### config.mk
export PLATFORM = ihp-sg13g2
export DESIGN_NAME = motor_dir_sequencer_flat
export DESIGN_NICKNAME = d
export VERILOG_FILES = /design/src/rtl/motor_dir_sequencer_if.sv /design/src/rtl/motor_dir_sequencer.sv /design/src/flat_wrapper.sv
export SDC_FILE = /design/constraint.sdc
export NUM_CORES = 1
export LEC_CHECK = 0
export BUFFER_PORTS_ARGS = -buffer_cell sg13g2_buf_4
export CAP_MARGIN = 30
export CORE_ASPECT_RATIO = 1.75
export CORE_MARGIN = 35
export CORE_UTILIZATION = 30
export CTS_CLUSTER_DIAMETER = 50
export DETAILED_ROUTE_END_ITERATION = 12
export PLACE_DENSITY_LB_ADDON = 0.15
export SYNTH_ARGS = -nofsm -noshare
export SYNTH_HDL_FRONTEND = slang
export SYNTH_SLANG_ARGS = --single-unit
### constraint.sdc
create_clock -name CLOCK_50 -period 1.62 [get_ports CLOCK_50]
set_input_delay 0.162 -clock CLOCK_50 [delete_from_list [all_inputs] [get_ports CLOCK_50]]
set_output_delay 0.162 -clock CLOCK_50 [all_outputs]
set_load 0.01 [all_outputs]
### src/rtl/motor_dir_sequencer_if.sv
// Command and drive signals between the operator controls and the motor direction sequencer.
interface motor_dir_sequencer_if;
    logic       cmd_on;
    logic       cmd_reverse;
    logic [3:0] cmd_speed;
    logic       motor_on;
    logic       motor_reverse;
    logic [1:0] state;
    logic       busy;

    modport master (
        output cmd_on, cmd_reverse, cmd_speed,
        input  motor_on, motor_reverse, state, busy
    );

    modport slave (
        input  cmd_on, cmd_reverse, cmd_speed,
        output motor_on, motor_reverse, state, busy
    );
endinterface

### src/rtl/motor_dir_sequencer.sv
// H-bridge run/direction sequencer: enforces dead time between stops and reversals, with a 16-step PWM.
//
// state | meaning
// ------+-------------------------------------------------------------
// IDLE  | drive off, waiting for a run request
// RUN   | drive enabled (PWM-gated) in the latched direction
// DEAD  | drive held off for DEADTIME cycles before any restart
module motor_dir_sequencer #(
    parameter int DEADTIME = 50000,
    parameter int PWM_DIV  = 256
) (
    input  logic                  CLOCK_50,
    input  logic                  resetn,
    motor_dir_sequencer_if.slave  bus
);

    localparam int PS_W = (PWM_DIV > 1) ? $clog2(PWM_DIV) : 1;
    localparam int DT_W = $clog2(DEADTIME);

    typedef enum logic [1:0] {
        IDLE = 2'b00,
        RUN  = 2'b01,
        DEAD = 2'b10
    } state_t;

    state_t            state_q, state_d;
    logic              on_m, on_s, rev_m, rev_s;
    logic [3:0]        spd_m, spd_s;
    logic [PS_W-1:0]   presc_q;
    logic [3:0]        step_q;
    logic [3:0]        duty_q;
    logic              wrap;
    logic              pwm;
    logic [DT_W-1:0]   dead_cnt_q;
    logic              dead_done;
    logic              dir_q, dir_d;
    logic              motor_on_q, motor_on_d;

    always_ff @(posedge CLOCK_50 or negedge resetn) begin
        if (!resetn) begin
            on_m  <= 1'b0;
            on_s  <= 1'b0;
            rev_m <= 1'b0;
            rev_s <= 1'b0;
            spd_m <= 4'd0;
            spd_s <= 4'd0;
        end else begin
            on_m  <= bus.cmd_on;
            on_s  <= on_m;
            rev_m <= bus.cmd_reverse;
            rev_s <= rev_m;
            spd_m <= bus.cmd_speed;
            spd_s <= spd_m;
        end
    end

    assign wrap = (presc_q == PS_W'(PWM_DIV - 1));

    // Duty only changes at the period boundary so a PWM period is never truncated.
    always_ff @(posedge CLOCK_50 or negedge resetn) begin
        if (!resetn) begin
            presc_q <= '0;
            step_q  <= 4'd0;
            duty_q  <= 4'd0;
        end else if (wrap) begin
            presc_q <= '0;
            step_q  <= step_q + 4'd1;
            if (step_q == 4'd15) begin
                duty_q <= spd_s;
            end
        end else begin
            presc_q <= presc_q + PS_W'(1);
        end
    end

    assign pwm       = (duty_q == 4'd15) || (step_q < duty_q);
    assign dead_done = (dead_cnt_q == DT_W'(DEADTIME - 1));

    always_ff @(posedge CLOCK_50 or negedge resetn) begin
        if (!resetn) begin
            state_q    <= IDLE;
            dir_q      <= 1'b0;
            motor_on_q <= 1'b0;
            dead_cnt_q <= '0;
        end else begin
            state_q    <= state_d;
            dir_q      <= dir_d;
            motor_on_q <= motor_on_d;
            if ((state_q == DEAD) && (state_d == DEAD)) begin
                dead_cnt_q <= dead_cnt_q + DT_W'(1);
            end else begin
                dead_cnt_q <= '0;
            end
        end
    end

    // Enable is only granted while staying in RUN, so the cycle in which the
    // direction changes (entry into RUN) always has the drive off.
    always_comb begin
        state_d    = state_q;
        dir_d      = dir_q;
        motor_on_d = 1'b0;
        case (state_q)
            IDLE: begin
                if (on_s) begin
                    state_d = RUN;
                    dir_d   = rev_s;
                end
            end
            RUN: begin
                if (!on_s || (rev_s != dir_q)) begin
                    state_d = DEAD;
                end else begin
                    motor_on_d = pwm;
                end
            end
            DEAD: begin
                if (dead_done) begin
                    if (on_s) begin
                        state_d = RUN;
                        dir_d   = rev_s;
                    end else begin
                        state_d = IDLE;
                    end
                end
            end
            default: begin
                state_d = IDLE;
            end
        endcase
    end

    assign bus.motor_on      = motor_on_q;
    assign bus.motor_reverse = dir_q;
    assign bus.state         = state_q;
    assign bus.busy          = (state_q == DEAD);

endmodule

### src/flat_wrapper.sv
// flat-port wrapper written by rule: the top's interface ports become plain ports
module motor_dir_sequencer_flat 
#(
    parameter int DEADTIME = 50000,
    parameter int PWM_DIV  = 256
)
  (CLOCK_50, resetn, bus_cmd_on, bus_cmd_reverse, bus_cmd_speed, bus_motor_on, bus_motor_reverse, bus_state, bus_busy);
  motor_dir_sequencer_if bus_i ();
  input  logic CLOCK_50;
  input  logic resetn;
  input wire logic [$bits(bus_i.cmd_on)-1:0] bus_cmd_on;
  input wire logic [$bits(bus_i.cmd_reverse)-1:0] bus_cmd_reverse;
  input wire logic [$bits(bus_i.cmd_speed)-1:0] bus_cmd_speed;
  output wire logic [$bits(bus_i.motor_on)-1:0] bus_motor_on;
  output wire logic [$bits(bus_i.motor_reverse)-1:0] bus_motor_reverse;
  output wire logic [$bits(bus_i.state)-1:0] bus_state;
  output wire logic [$bits(bus_i.busy)-1:0] bus_busy;
  assign bus_i.cmd_on = bus_cmd_on;
  assign bus_i.cmd_reverse = bus_cmd_reverse;
  assign bus_i.cmd_speed = bus_cmd_speed;
  assign bus_motor_on = bus_i.motor_on;
  assign bus_motor_reverse = bus_i.motor_reverse;
  assign bus_state = bus_i.state;
  assign bus_busy = bus_i.busy;
  motor_dir_sequencer #(.DEADTIME(DEADTIME), .PWM_DIV(PWM_DIV)) u_core (.CLOCK_50(CLOCK_50), .resetn(resetn), .bus(bus_i));
endmodule
==> flow_summary.json <==
{
  "r2r_setup_slack_ps": 180,
  "fillCellCount": 709,
  "placement.io_buffers": 12,
  "cts_tree": "done",
  "via_per_inst": 6.052,
  "gp_congestion": 0.4719,
  "multi_input_area_mm2": 0.001132,
  "ctsHoldBuffers": 0,
  "drc_errors": 0,
  "clock.fmax_ghz": 0.6953,
  "worst-path-stages": 5,
  "drt-initial-drc-count": 61,
  "worst_pin_slew_ps": 279.0,
  "holdCritPathClass": "in2reg",
  "critPathCapture": "u_core.duty_q[3]",
  "rsz0062_at_grt": "false",
  "critPathSlowestCell": "nand4_1",
  "wl_per_cell_um": 25.91,
  "syn_nets": 170,
  "netlist_area_mm2": 0.003533,
  "cellLeakagePower_nw": 485.3,
  "path_max_fanout": 5,
  "cts_buffers": 9,
  "synthCells": 162,
  "hold_depth": 1,
  "p_seq_share_pct": 65.6,
  "ioPinCount": 13,
  "slew_violations": 0,
  "drv_cap": 0,
  "setup_viol": 0,
  "fin_crit_ps": 1438,
  "post-dp-hpwl_um": 3932,
  "syn_avg_cell_area_um2": 21.81,
  "syn_to_final_growth_pct": 13.05,
  "finalSetupTns_ps": 0,
  "clock_latency_ps": 170,
  "first_pass_iters": 4,
  "synth_seq_cells": 48,
  "p_sw_share_pct": 16.22,
  "ys_seq_area_share_pct": 66.56,
  "drive_above_1_share_pct": 12.44,
  "antenna_found_initial": 0,
  "place_ws_ps": 122.4,
  "cp-end-kind": "flop",
  "finalCritPeriodShare_pct": 88.77,
  "critPathBufInv": 0,
  "drv_fanout": 0,
  "postCtsSetupRepairBufs": 0,
  "htreeDepth": 3,
  "ir_drop_uv": 4584,
  "synth_cell_type_count": 23,
  "worstPathCellList": "nand4_1 -> nor2_2 -> nand4_1 -> nor3_2 -> mux2_1",
  "crit_start": "u_core.presc_q[0]",
  "grt_pass1_vias": 1265,
  "dieArea_mm2": 0.03247,
  "clkSinkCount": 48,
  "cp_top_family": "simple AND/OR/NAND/NOR gates",
  "mostFrequentLayoutCells": "48 x dfrbpq_1, 18 x nor2_1, 17 x xnor2_1, 16 x nand2_1, 12 x buf_4",
  "slowest_delay_ps": 280,
  "yosysWarnings": 1,
  "rr_startpoint": "u_core.presc_q[0]",
  "grt_max_degree": 9,
  "p_clk_share_pct": 26.0,
  "comb_power_share_pct": 8.3,
  "crit_required_ps": 1670,
  "chipHeight_um": 213.6,
  "antenna_left": 0,
  "worst_path_most_repeated_cell": "nand4_1",
  "critical_path_arrival_ps": 1490,
  "rows": 37,
  "vias": 1168,
  "regArea_mm2": 0.002351,
  "finalWorstSetupSlack_ps": 181.9,
  "antenna_cells": 0,
  "internal-power_mw": 2.189,
  "start_util_pct": 30.95,
  "p_per_area_mw_per_mm2": 654.5,
  "status": "complete, no violations",
  "nNetsFinal": 203,
  "grt_pass1_wl_um": 8222,
  "maxSlewHeadroom_pct": 88.87,
  "ctsResizeCount": 0,
  "mostFrequentLayoutCell": "dfrbpq_1",
  "crit_type": "reg2reg",
  "power.switching_mw": 0.4239,
  "grt_usage_pct": 2.311,
  "hold_viol": 0,
  "drt_wl_total_um": 5000,
  "reg2reg_to": "u_core.duty_q[3]",
  "cts-root-buf": "buf_8",
  "grt_overflow": 0,
  "skew_ps": 4.237,
  "path_clk_slew_ps": 30,
  "clockBufferDepth": 2,
  "cp-start-kind": "flop",
  "reg2reg_depth": 5,
  "core_region_area_mm2": 0.01141,
  "taps": 0,
  "fp.dieW_um": 152.0
}
==> power by group through the flow <==
stage / combinational, mW / sequential [mW] / clock, mW
2_1_floorplan: 0.0980 / 1.73 / 0
3_3_place_gp: 0.224 / 1.73 / 0
3_5_place_dp: 0.225 / 1.73 / 0
4_1_cts: 0.228 / 1.72 / 0.698
5_1_grt: 0.246 / 1.72 / 0.737
6_report: 0.218 / 1.72 / 0.680
==> per-stage QoR <==
step	instance area, µm²	hold slack [ps]	instances	total power, mW	utilization (%)
3_5_place_dp	3778	184.2	184	1.956	33.10
4_1_cts	3990	67.75	193	2.642	34.96
3_3_place_gp	3778	184.1	184	1.952	33.10
6_report	3993	77.20	193	2.614	34.99
5_1_grt	3993	58.98	193	2.704	34.99
2_1_floorplan	3533	183.6	162	1.824	-
==> worst min-delay path by stage <==
stage,endpoint,startpoint
2_1_floorplan,u_core.on_s,u_core.on_m
3_3_place_gp,u_core.rev_s,u_core.rev_m
3_5_place_dp,u_core.rev_s,u_core.rev_m
4_1_cts,u_core.rev_m,bus_cmd_reverse
5_1_grt,u_core.spd_m[1],bus_cmd_speed[1]
6_report,u_core.spd_m[1],bus_cmd_speed[1]
==> state kept, by name, summed over array words and instances (netlist names) <==
register and flops:
u_core.dead_cnt_q 16, u_core.presc_q 8, u_core.duty_q 4, u_core.spd_m 4, u_core.spd_s 4, u_core.step_q 4
u_core.bus.state 2, u_core.bus.motor_on 1, u_core.bus.motor_reverse 1, u_core.on_m 1, u_core.on_s 1, u_core.rev_m 1
u_core.rev_s 1
==> routing by layer <==
layer / vias up / global-route usage (%) / wire length (µm)
Metal1: 649 / - / -
Metal2: 514 / 6.518 / 3082
Metal3: 5 / 3.135 / 1893
Metal4: 0 / 0 / 24
Metal5: - / 0 / 0
==> Yosys cell counts <==
| master | number | area (µm²) |
|---|---|---|
| nand2b_1 | 3 | 27.22 |
| xor2_1 | 9 | 130.6 |
| nor2b_1 | 4 | 36.29 |
| nand2_1 | 16 | 116.1 |
| a221oi_1 | 2 | 29.03 |
| or2_1 | 1 | 9.072 |
| a21oi_1 | 3 | 27.22 |
| nor3_1 | 3 | 27.22 |
| inv_1 | 8 | 43.55 |
| or3_1 | 1 | 12.70 |
| nor3_2 | 1 | 16.33 |
| a21o_1 | 1 | 12.70 |
| dfrbpq_1 | 48 | 2351 |
| mux2_1 | 5 | 90.72 |
| xnor2_1 | 17 | 246.8 |
| nand3_1 | 5 | 45.36 |
| nand4_1 | 6 | 65.32 |
| buf_2 | 1 | 9.072 |
| nor4_1 | 2 | 21.77 |
| nor2_1 | 19 | 137.9 |
| o21ai_1 | 5 | 45.36 |
| nor4_2 | 1 | 21.77 |
| and2_1 | 1 | 9.072 |
==> kinds of logic (layout without fill, tap and decap cells) <==
group / after synthesis / count (layout) / synth area share, %
compound gates: 11 / 11 / 3.236
mux: 5 / 5 / 2.568
flops: 48 / 48 / 66.56
simple gates: 63 / 63 / 15.46
buf+inv: 9 / 40 / 1.489
xor+xnor: 26 / 26 / 10.68
==> layout make-up <==
cell class                 count  area share [%]
sequential                    48           58.88
multi-input combinational    105           28.35
timing repair buffer          23           6.361
clock buffer                   9           5.316
inverter                       8           1.090
Note: power is estimated with default switching activity, not from simulation.
